### config.mk
export PLATFORM = ihp-sg13g2
export DESIGN_NAME = io_bridge
export DESIGN_NICKNAME = d
export VERILOG_FILES = /design/src/rtl/io_bridge_pkg.sv /design/src/rtl/io_fifo.sv /design/src/rtl/io_bridge.sv
export SDC_FILE = /design/constraint.sdc
export NUM_CORES = 1
export LEC_CHECK = 0
export ABC_AREA = 1
export BUFFER_PORTS_ARGS = -buffer_cell sg13g2_buf_2
export CAP_MARGIN = 20
export CORE_ASPECT_RATIO = 0.75
export CORE_MARGIN = 25
export CORE_UTILIZATION = 50
export CTS_BUF_LIST = sg13g2_buf_4 sg13g2_buf_8
export DETAILED_ROUTE_END_ITERATION = 10
export GPL_TIMING_DRIVEN = 0
export PLACE_DENSITY = 0.78
export SYNTH_ARGS = -nofsm -noshare
export SYNTH_HDL_FRONTEND = slang
export SYNTH_SLANG_ARGS = --single-unit
### constraint.sdc
create_clock -name clock -period 0.9 [get_ports clock]
set_input_delay 0.045 -clock clock [delete_from_list [all_inputs] [get_ports clock]]
set_output_delay 0.045 -clock clock [all_outputs]
set_load 0.01 [all_outputs]
### src/rtl/io_bridge_pkg.sv
// Shared definitions for the processor I/O bridge: default widths and the
// input-side handshake state encoding.
package io_bridge_pkg;
   localparam int DATA_W_DEF    = 16;
   localparam int OUT_DEPTH_DEF = 4;

   typedef enum logic {
      IDLE = 1'b0,
      HOLD = 1'b1
   } in_state_t;
endpackage

### src/rtl/io_fifo.sv
// Circular output FIFO with an explicit occupancy counter; a push into a full
// FIFO is only accepted when a pop frees the head slot in the same cycle.
module io_fifo #(
   parameter int DATA_W    = 16,
   parameter int OUT_DEPTH = 4
) (
   input  logic                         clock,
   input  logic                         rst,
   input  logic                         wr_en,
   input  logic [DATA_W-1:0]            wr_data,
   input  logic                         rd_ready,
   output logic [DATA_W-1:0]            rd_data,
   output logic                         rd_valid,
   output logic [$clog2(OUT_DEPTH):0]   count,
   output logic                         drop
);
   localparam int PW = $clog2(OUT_DEPTH);

   logic [OUT_DEPTH-1:0][DATA_W-1:0] mem;
   logic [PW-1:0]                    rd_ptr, wr_ptr;
   logic [PW:0]                      cnt;
   logic                             full, push, pop;

   assign full     = (cnt == (PW+1)'(OUT_DEPTH));
   assign rd_valid = (cnt != '0);
   assign pop      = rd_valid & rd_ready;
   assign push     = wr_en & (~full | pop);
   assign drop     = wr_en & full & ~pop;
   assign rd_data  = mem[rd_ptr];
   assign count    = cnt;

   // Storage is not reset; occupancy alone decides what is valid.
   always_ff @(posedge clock) begin
      if (push) mem[wr_ptr] <= wr_data;
   end

   // Depth is a power of two, so pointers wrap by natural overflow.
   always_ff @(posedge clock or posedge rst) begin
      if (rst) begin
         rd_ptr <= '0;
         wr_ptr <= '0;
         cnt    <= '0;
      end else begin
         if (push) wr_ptr <= wr_ptr + 1'b1;
         if (pop)  rd_ptr <= rd_ptr + 1'b1;
         case ({push, pop})
            2'b10:   cnt <= cnt + 1'b1;
            2'b01:   cnt <= cnt - 1'b1;
            default: cnt <= cnt;
         endcase
      end
   end
endmodule

### src/rtl/io_bridge.sv
// Processor I/O bridge: buffered output port through io_fifo, single-word
// input hold register with a two-state handshake, and sticky error flags.
module io_bridge
   import io_bridge_pkg::*;
#(
   parameter int DATA_W    = DATA_W_DEF,
   parameter int OUT_DEPTH = OUT_DEPTH_DEF
) (
   input  logic                         clock,
   input  logic                         rst,
   input  logic                         cpu_wr,
   input  logic [DATA_W-1:0]            cpu_wdata,
   input  logic                         cpu_rd,
   output logic [DATA_W-1:0]            cpu_rdata,
   output logic [DATA_W-1:0]            out_data,
   output logic                         out_valid,
   input  logic                         out_ready,
   input  logic [DATA_W-1:0]            in_data,
   input  logic                         in_valid,
   output logic                         in_ready,
   output logic                         in_avail,
   output logic [$clog2(OUT_DEPTH):0]   out_count,
   output logic                         ovf,
   output logic                         udf,
   input  logic                         clr_err
);
   in_state_t         state;
   logic [DATA_W-1:0] hold;
   logic              drop, udf_set;

   io_fifo #(.DATA_W(DATA_W), .OUT_DEPTH(OUT_DEPTH)) u_fifo (
      .clock    (clock),
      .rst      (rst),
      .wr_en    (cpu_wr),
      .wr_data  (cpu_wdata),
      .rd_ready (out_ready),
      .rd_data  (out_data),
      .rd_valid (out_valid),
      .count    (out_count),
      .drop     (drop)
   );

   assign in_ready  = (state == IDLE);
   assign in_avail  = (state == HOLD);
   assign cpu_rdata = hold;
   assign udf_set   = cpu_rd & (state == IDLE);

   // A word offered while the processor is consuming is refused; the hold
   // register keeps the consumed word until the next capture.
   always_ff @(posedge clock or posedge rst) begin
      if (rst) begin
         state <= IDLE;
         hold  <= '0;
      end else begin
         case (state)
            IDLE: if (in_valid) begin
               hold  <= in_data;
               state <= HOLD;
            end
            HOLD: if (cpu_rd) state <= IDLE;
            default: state <= IDLE;
         endcase
      end
   end

   // Set wins over a coincident clear.
   always_ff @(posedge clock or posedge rst) begin
      if (rst) begin
         ovf <= 1'b0;
         udf <= 1'b0;
      end else begin
         if (drop)         ovf <= 1'b1;
         else if (clr_err) ovf <= 1'b0;
         if (udf_set)      udf <= 1'b1;
         else if (clr_err) udf <= 1'b0;
      end
   end
endmodule

=== Yosys cells after proc, flatten, opt, wreduce, memory -nomap -nowiden ===
Index checks and enable logic that the tools add are counted.
Widths: inputs -> output; s select.

* Add/sub/neg operators: 4
* Order comparisons: 3
* Eq/ne operators: 3
* Multiplexer cells: 12
* Bitwise logic cells: 9
* Reductions and logical operators: 6

{| class="wikitable"
|+ Operator list
! cell !! count
|-
| $bwmux 64 || 1
|-
| $bmux 16 s2 || 1
|-
| $demux 16 s2 || 1
|-
| $mux 16 || 2
|-
| $lt 2x3->1 const B || 2
|-
| $pmux 3 s2 || 1
|-
| $reduce_bool 2->1 || 3
|-
| $and 1x1->1 || 5
|-
| $mux 1 || 5
|-
| $add 2x1->2 const B || 2
|-
| $add 3x1->3 const B || 1
|-
| $eq 3x3->1 const B || 1
|-
| $not 1->1 || 3
|-
| $reduce_bool 3->1 || 1
|-
| $sub 3x1->3 const B || 1
|-
| $eq 2x1->1 const B || 1
|-
| $eq 2x2->1 const B || 1
|-
| $ge 2x1->1 const B || 1
|-
| $pmux 1 s2 || 1
|-
| $reduce_and 2->1 || 1
|-
| $logic_and 1x1->1 || 1
|-
| $or 1x1->1 || 1
|}

* Bits in registers: 90
* Input port bits: 39
* Output and inout port bits: 40
* Word-level logic and storage cells: 48

=== Depth between registers and ports, before layout ===
Gate-level depths: netlist of the first run.

* Depth after elaboration: 6
* Mapped depth: 9
* Gate-level depth less buffers: 8

=== Modules after synthesis ===
Synthesis of the first run repeated with hierarchy kept, for this count alone.

* Cells, all modules: 439
* Area total of the unflattened synthesis: 7,438.4 um2

{| class="wikitable"
|+ Modules (own cells, without submodules)
! module !! times used !! cells each !! area an instance (um2) !! sequential area each (um2)
|-
| io_fifo || 1 || 358 || 5,898.0 || 3,478.2
|-
| io_bridge || 1 || 81 || 1,540.4 || 930.8
|}

=== Worst setup path before layout of the first run ===
OpenSTA, ideal clock, no wires.

* Path type: reg2reg
* Start: register u_fifo.cnt[0], in the netlist u_fifo.count[0]
* End: register u_fifo.mem[17] in the netlist's numbering
* Library setup time: 0.127 ns
* Arrival time: 0.808 ns
* Data required time: 0.773 ns
* Slack: -0.035 ns
* Stages on the path, launching flop included: 8
* Buffers on the path: 1
* Period minus slack after synthesis: 0.935 ns
* Cells stage by stage: dfrbpq_1 -> nor2_2 -> a21oi_2 -> inv_1 -> nor2_2 -> nand2_2 -> buf_4 -> o21ai_1

* Longest elaborated chain between the ends: 4
* Elaborated cells on any way between the ends: 6
* Classes of those cells: eq/ne (1); bitwise (4); reduce/logical (1)

{| class="wikitable"
|+ RTL lines
! item !! RTL line !! RTL
|-
| start, declared || io_fifo.sv:21 || <nowiki>logic [PW:0] cnt;</nowiki>
|-
| start signal, assigned || io_fifo.sv:47 || <nowiki>2'b10: cnt <= cnt + 1'b1;</nowiki>
|-
| start signal, assigned || io_fifo.sv:48 || <nowiki>2'b01: cnt <= cnt - 1'b1;</nowiki>
|-
| start signal, assigned || io_fifo.sv:49 || <nowiki>default: cnt <= cnt;</nowiki>
|-
| $reduce_bool 3->1 / $eq 3x3->1 (equally long branches) || io_fifo.sv:25, io_fifo.sv:24 ||
|-
| $and 1x1->1 / $not 1->1 (equally long branches) || io_fifo.sv:26, io_fifo.sv:27 ||
|-
| $or 1x1->1 (*) || io_fifo.sv:27 || <nowiki>assign push = wr_en & (~full | pop);</nowiki>
|-
| $and 1x1->1 (*) || io_fifo.sv:27 ||
|-
| end signal, assigned by index || io_fifo.sv:34 || <nowiki>if (push) mem[wr_ptr] <= wr_data;</nowiki>
|-
| end, declared || io_fifo.sv:19 || <nowiki>logic [OUT_DEPTH-1:0][DATA_W-1:0] mem;</nowiki>
|}

Mark *: on every way between the ends. The rest lies on a longest branch, timed or not.
A chain may end at the register's enable or synchronous reset.

=== Worst setup path in the final report of the first run ===
* Start: register u_fifo.rd_ptr[0]
* End: output out_data[0]

* Longest elaborated chain between the ends: 2

{| class="wikitable"
|+ RTL lines
! item !! RTL line !! RTL
|-
| start, declared || io_fifo.sv:20 || <nowiki>logic [PW-1:0] rd_ptr, wr_ptr;</nowiki>
|-
| start signal, assigned || io_fifo.sv:45 || <nowiki>if (pop) rd_ptr <= rd_ptr + 1'b1;</nowiki>
|-
| $bmux 16 s2 || io_fifo.sv:29 || <nowiki>assign rd_data = mem[rd_ptr];</nowiki>
|-
| $mux 16 (implied by the code) || io_fifo.sv:29 ||
|-
| end, declared || io_bridge.sv:15 || <nowiki>output logic [DATA_W-1:0] out_data,</nowiki>
|}

No other way between the ends. The select of a mux whose other input is x is not followed.

==> out/qor.csv, run 1 <==
stage,metric,value,unit
critical_path,Worst Setup End Kind,output port,
routing,Vias,4371,
critical_path,Startpoint Class,register,
logic_synthesis,cell area after synthesis,7187,µm²
run_status,failing checks,"fanout limit, setup timing",
final_layout,Final nets,717,
timing,Setup TNS,-21.47,ns
power_and_ir_drop,"IR drop worst, VDD",23.62,mV
timing,RSZ-0062 raised after global routing,yes,
die,Die Width,188.4,µm
routing,Iter 0 DRT Violations,548,
logic_synthesis,most numerous cell in the Yosys netlist,nand2_1,
cts,Clock Pin Slew Worst Setup and Hold Paths,0.04,ns
logic_synthesis,Synth top area share,0.6135,
job,max_cap viols,0,
timing,max-fanout violation count,1,
power_and_ir_drop,leakage power,283.9,nW
global_route,total gr overflow,0,
logic_synthesis,"Seq/Total Area, Yosys",0.6135,
power_and_ir_drop,total power,19.09,mW
final_layout,Fillers,392,
timing,Max Fclk,0.7669,GHz
final_layout,share of cells above drive strength 1,0.3893,
min_path,Hold WC Path Type,in2reg,
cts,htree depth,4,
global_route,first-pass GRT wire length,32.74,mm
critical_path,WS Path Type,reg2out,
placement,placer congestion estimate,0.4714,
cts,clock latency on the worst-skew pair,0.35,ns
logic_synthesis,Yosys reg bits,90,
global_route,antenna violations before repair,0,
logic_synthesis,Synth area leader,dfrbpq_1,
logic_synthesis,most frequent cells after synthesis,"nand2_1, dfrbpq_1, o21ai_1",
timing,final hold violations,0,
timing,relative slew slack,0.9043,
placement,PortBufs,78,
timing,Layout Skew,0.009459,ns
routing,Detail Route Antenna Nets,0,
logic_synthesis,ys flop type,dfrbpq_1,
cts,Bufs on Longest Clock Path,2,
routing,Residual DRC,0,
final_layout,Area Growth Syn to Fin,64.96,%
global_route,vias in the first global route,4146,
placement,Post-Place Cells,570,
power_and_ir_drop,Pwr per Cell Area,1610,nW/µm²
run_status,status,"complete, but fails checks",
routing,routed len/inst,35.57,µm
logic_synthesis,"top cells by area, synth","dfrbpq_1, nand2_1, o21ai_1",
cts,clock sink total,90,
die,Initial Util,0.5112,
critical_path,crit-path max FO,8,
routing,via density per instance,6.326,
logic_synthesis,Mapped Cells,403,
routing,Pre-Repair DR Iteration Count,5,
logic_synthesis,distinct cell type count after synthesis,19,
cts,CTS tree,built,
cts,root buffer selected by CTS,buf_4,
logic_synthesis,average size of a mapped cell,17.83,µm²
timing,actual slew at the worst max-slew pin,0.2401,ns
cts,CTS buffer count,17,
timing,fin crit share,1.449,
die,chip height,153.8,µm
timing,crit path time final,1.304,ns
final_layout,final antenna diode count,0,
final_layout,Finished Layout Cells,691,
critical_path,Crit path required time,0.85,ns
routing,Routed Wire Length,24.58,mm
timing,final slew viol count,0,
placement,DP HPWL,12.09,mm
die,FP Rows,27,
global_route,gr usage total,0.1022,
timing,"Setup violations, final",86,
critical_path,WP data arrival,1.26,ns
timing,Setup WS post-layout,-0.4040,ns
die,die area,28990,µm²
die,area of the core,14060,µm²
logic_synthesis,yosys warns,1,
global_route,largest net degree at the start of global routing,17,
die,num ports,79,
die,well-tap cell count,0,
state kept, by name, summed over array words and instances, names as in the netlist:
register,flops
in_avail,1
u_fifo.rd_ptr,2
ovf,1
udf,1
u_fifo.wr_ptr,2
u_fifo.mem,64
cpu_rdata,16
u_fifo.count,3
placed cells by master, fill, tap and decap left out, drive strengths merged:
cell type      n
a21oi         34
a22oi         16
buf          200
dfrbpq        90
dlygate4sd3   36
inv           43
mux2          16
nand2        109
nand3          4
nor2           5
o21ai         67
tiehi         64
xnor2          6
xor2           1
area by class of cell:
type,count,area (µm²),share of cell area
clock inverters,15,81.65,0.006887
flip-flops and latches,90,4418,0.3727
tie cells,64,464.5,0.03918
inverters,28,172.4,0.01454
clock buffers,17,391.9,0.03306
multi-input cells,258,2694,0.2273
plain buffers,21,602.4,0.05081
repair buffers,198,3030,0.2556
layer usage:
metal | GRT usage | up-vias | wire length (µm)
Metal1 | - | 1919 | -
Metal2 | 0.2735 | 2123 | 12820
Metal3 | 0.1427 | 316 | 9492
Metal4 | 0.009506 | 13 | 2229
Metal5 | 0 | - | 42
per-stage QoR:
step / utilization / worst slack, ns / instance area, µm² / hold WS [ns]
after global placement: 0.5945 / -0.2593 / 8359 / 0.1860
after CTS: 0.8104 / -0.2567 / 11390 / -0.005265
final: 0.8432 / -0.4040 / 11860 / 0.03943
after detailed placement: 0.6079 / -0.3754 / 8548 / 0.1870
after floorplan: - / -0.003823 / 7651 / 0.1188
after global routing: 0.8432 / -0.4851 / 11860 / 0.009916
critical path, stage by stage, from the launching register on:
cell and delay, ns:
dfrbpq_2 0.25, inv_4 0.09, buf_8 0.09, buf_16 0.07, nand2_2 0.06, a22oi_1 0.19, buf_2 0.15
final timing paths:
check                                  from  slack [ns]  cells after the start               end
max                        u_fifo.rd_ptr[0]       -0.40                      6       out_data[0]
min                               out_ready        0.04                      5               ovf
max reg2reg                 u_fifo.count[2]       -0.31                     12    u_fifo.mem[59]
min reg2reg                   u_fifo.mem[7]        0.29                      2     u_fifo.mem[7]
max in group asynchronous               rst        0.56                      4     cpu_rdata[13]
min in group asynchronous               rst        0.21                      4  u_fifo.wr_ptr[1]
logic make-up after synthesis:
kind of cell              count (synthesis)  share of synthesized area
DFF                                      90                     0.6135
buffers and inverters                    54                    0.05630
xor gates and xnor gates                  7                    0.01414
and+or+nand+nor                         118                     0.1222
other                                     1                   0.001010
muxes                                    16                    0.04040
AOI/OAI and AO/OA                       117                     0.1524
timing repair:
item	in CTS	in global routing
cloned	0	0
pin swaps	34	29
hold buffers	36	0
gates resized for setup	200	60
endpoints found under the hold margin	84	0
setup buffers	46	20
setup endpoints to repair	94	94
where the power goes:
group	switching, mW	internal, mW
logic	3.78	4.20
clock network	1.19	1.40
registers	0.871	7.66
Power figures use the tool's default switching activity.
==> run 2: changes to the inputs <==
--- a/config.mk
+++ b/config.mk
@@ -15,6 +15,7 @@
 export DETAILED_ROUTE_END_ITERATION = 10
 export GPL_TIMING_DRIVEN = 0
 export PLACE_DENSITY = 0.78
+export SKIP_LAST_GASP = 1
 export SYNTH_ARGS = -nofsm -noshare
 export SYNTH_HDL_FRONTEND = slang
 export SYNTH_SLANG_ARGS = --single-unit
==> run 2 against run 1 <==
Net effect: the run still ends with fanout limit, setup timing unresolved; power decreased by 0.11%; non-clock buffer count down 9; clock-buffer cell count stayed put; clock skew increased by 0.0046 ns; via count grew 1.3%; utilization decreased by 0.32 points; largest cell class unchanged; largest power group unchanged.
==> out/qor.csv, run 2 (same netlist as run 1, synthesis figures left out) <==
stage,metric,value,unit,change
run_status,status,"complete, but fails checks",,unchanged
run_status,failing checks,"fanout limit, setup timing",,unchanged
power_and_ir_drop,Int Pwr,13.25,mW,was 13.26 mW
final_layout,Fillers,373,,was 392
die,area of the core,14060,µm²,unchanged
placement,Post-Place Cells,570,,unchanged
power_and_ir_drop,sequential share of power,0.448,,was 0.447
power_and_ir_drop,Pwr per Cell Area,1615,nW/µm²,was 1610 nW/µm²
routing,Detail Route Antenna Nets,0,,unchanged
timing,max-fanout violation count,1,,unchanged
timing,Layout Skew,0.01403,ns,was 0.009459 ns
critical_path,Startpoint Class,register,,unchanged
cts,htree depth,4,,unchanged
die,num ports,79,,unchanged
global_route,antenna violations before repair,0,,unchanged
final_layout,Final nets,708,,was 717
critical_path,WP data arrival,1.53,ns,was 1.26 ns
critical_path,Top Family by Delay on Critical Path,buffers and inverters,,unchanged
global_route,vias in the first global route,4061,,was 4146
power_and_ir_drop,Net Switching,5.823,mW,was 5.832 mW
cts,root buffer selected by CTS,buf_4,,unchanged
final_layout,Area Growth Syn to Fin,64.33,%,was 64.96%
routing,via density per instance,6.493,,was 6.326
critical_path,Crit-path slowest cell,dfrbpq_2,,unchanged
timing,final slew viol count,0,,unchanged
critical_path,Crit path buffers/inverters,6,,was 4
die,die area,28990,µm²,unchanged
die,chip height,153.8,µm,unchanged
die,well-tap cell count,0,,unchanged
cts,CTS tree,built,,unchanged
power_and_ir_drop,"IR drop worst, VDD",14.55,mV,was 23.62 mV
timing,RSZ-0062 raised after global routing,yes,,unchanged
routing,routed len/inst,37.05,µm,was 35.57 µm
placement,Placement Cell Area,8548,µm²,unchanged
timing,WHS,0.03684,ns,was 0.03943 ns
final_layout,"Most flops, register",u_fifo.mem,,unchanged
power_and_ir_drop,total power,19.07,mW,was 19.09 mW
power_and_ir_drop,leakage power,292.0,nW,was 283.9 nW
routing,Routed Wire Length,25.27,mm,was 24.58 mm
timing,actual slew at the worst max-slew pin,0.2726,ns,was 0.2401 ns
final_layout,sequential cell area,4418,µm²,unchanged
die,Die Width,188.4,µm,unchanged
global_route,total gr overflow,0,,unchanged
cts,CTS buffer count,17,,unchanged
routing,Iter 0 DRT Violations,544,,was 548
timing,Setup WS post-layout,-0.4082,ns,was -0.4040 ns
final_layout,max reg flops,64,,unchanged
final_layout,area of the multi-input gates,2644,µm²,was 2694 µm²
timing,final hold violations,0,,unchanged
placement,DP HPWL,12.09,mm,unchanged
global_route,first-pass GRT wire length,32.02,mm,was 32.74 mm
final_layout,share of cells above drive strength 1,0.3666,,was 0.3893
cts,clock sink total,90,,unchanged
routing,Vias,4428,,was 4371
final_layout,post-route cell area,11810,µm²,was 11860 µm²
placement,placer congestion estimate,0.4714,,unchanged
die,Initial Util,0.5112,,unchanged
critical_path,Crit path required time,1.12,ns,was 0.85 ns
cts,clock latency on the worst-skew pair,0.36,ns,was 0.35 ns
global_route,largest net degree at the start of global routing,17,,unchanged
cts,Bufs on Longest Clock Path,2,,unchanged
placement,PortBufs,78,,unchanged
final_layout,final antenna diode count,0,,unchanged
critical_path,"slowest stage delay, CP",0.21,ns,was 0.25 ns
global_route,gr usage total,0.09969,,was 0.1022
timing,Setup TNS,-23.99,ns,was -21.47 ns
power_and_ir_drop,Switching Share,0.3054,,was 0.3055
timing,fin crit share,1.453,,was 1.449
routing,Residual DRC,0,,unchanged
die,FP Rows,27,,unchanged
power_and_ir_drop,Clock power frac,0.137,,was 0.135
timing,relative slew slack,0.8913,,was 0.9043
power_and_ir_drop,combinational share of power,0.415,,was 0.418
timing,crit path time final,1.308,ns,was 1.304 ns
critical_path,WS Path Type,reg2reg,,was reg2out
timing,Max Fclk,0.7644,GHz,was 0.7669 GHz
final_layout,most frequent cells in the layout,"buf_2, dfrbpq_1, o21ai_1",,unchanged
final_layout,"commonest non-fill, non-tap cell in the layout",buf_2,,unchanged
job,max_cap viols,0,,unchanged
critical_path,"Critical Path, Cell by Cell",inv_4 > nor2_2 > a21oi_2 > buf_2 > inv_2 > nor2_2 > nand2_2 > buf_1 > buf_4 > buf_16 > nand2_2 > o21ai_1,,was inv_4 > buf_8 > buf_16 > nand2_2 > a22oi_1 > buf_2
cts,Clock Pin Slew Worst Setup and Hold Paths,0.04,ns,about the same
routing,Pre-Repair DR Iteration Count,4,,was 5
final_layout,Finished Layout Cells,682,,was 691
critical_path,Worst Setup End Kind,register,,was output port
timing,"Setup violations, final",87,,was 86
min_path,Hold WC Path Type,in2reg,,unchanged
critical_path,crit-path max FO,8,,unchanged
## run 2: stage by stage
| stage | util | setup WS (ns) |
|---|---|---|
| finish | 0.8400 | -0.4082 |
| global route | 0.8400 | -0.4766 |
| CTS | 0.8047 | -0.2567 |
| detailed placement | 0.6079 | -0.3754 |
| global placement | 0.5945 | -0.2593 |
| floorplan | - | -0.003823 |
## run 2: worst paths after layout
path | from | end | slack (ns) | depth (start not counted)
min in group asynchronous | rst | u_fifo.wr_ptr[1] | 0.21 | 4
worst max register to register | u_fifo.count[2] | u_fifo.mem[31] | -0.41 | 12
max in group asynchronous | rst | cpu_rdata[13] | 0.51 | 4
worst min register to register | u_fifo.mem[42] | u_fifo.mem[42] | 0.29 | 2
worst min-delay path | in_valid | cpu_rdata[9] | 0.04 | 4
worst max-delay path | u_fifo.count[2] | u_fifo.mem[31] | -0.41 | 12
## run 2: tightest hold or removal path, stage by stage
cell and delay, ns:
buf_2 0.06, nand2_2 0.04, buf_8 0.09, mux2_1 0.09
## run 2: power by group through the flow
stage / Clock (mW) / Sequential [mW] / Combinational [mW]
final: 2.61 / 8.54 / 7.92
after floorplan: 0 / 8.14 / 2.36
after global routing: 2.77 / 8.62 / 8.34
after global placement: 0 / 8.17 / 3.84
after detailed placement: 0 / 8.21 / 4.14
after CTS: 2.49 / 8.29 / 6.63
## run 2: area by class of cell
cell class	count	share of cell area
tie	64	0.03933
timing repair buffer	188	0.2513
clock inverter	15	0.006914
sequential	90	0.3741
buffer	22	0.05669
clock buffer	17	0.03318
inverter	28	0.01460
multi-input combinational	258	0.2238
## run 2: metal layers
metal	wire [µm]	GRT usage	share of wire	up-vias
Metal5	56	0	0.0022	-
Metal4	3089	0.008280	0.12	9
Metal3	9416	0.1404	0.37	397
Metal2	12710	0.2660	0.50	2122
Metal1	-	-	-	1900
## run 2: timing repair
action                                  in CTS  in global routing
resized for setup                          185                 59
setup buffers                               46                 13
endpoints found under the setup margin      94                 94
hold buffers                                36                  0
pin swaps                                   34                 28
endpoints found under the hold margin       84                  0
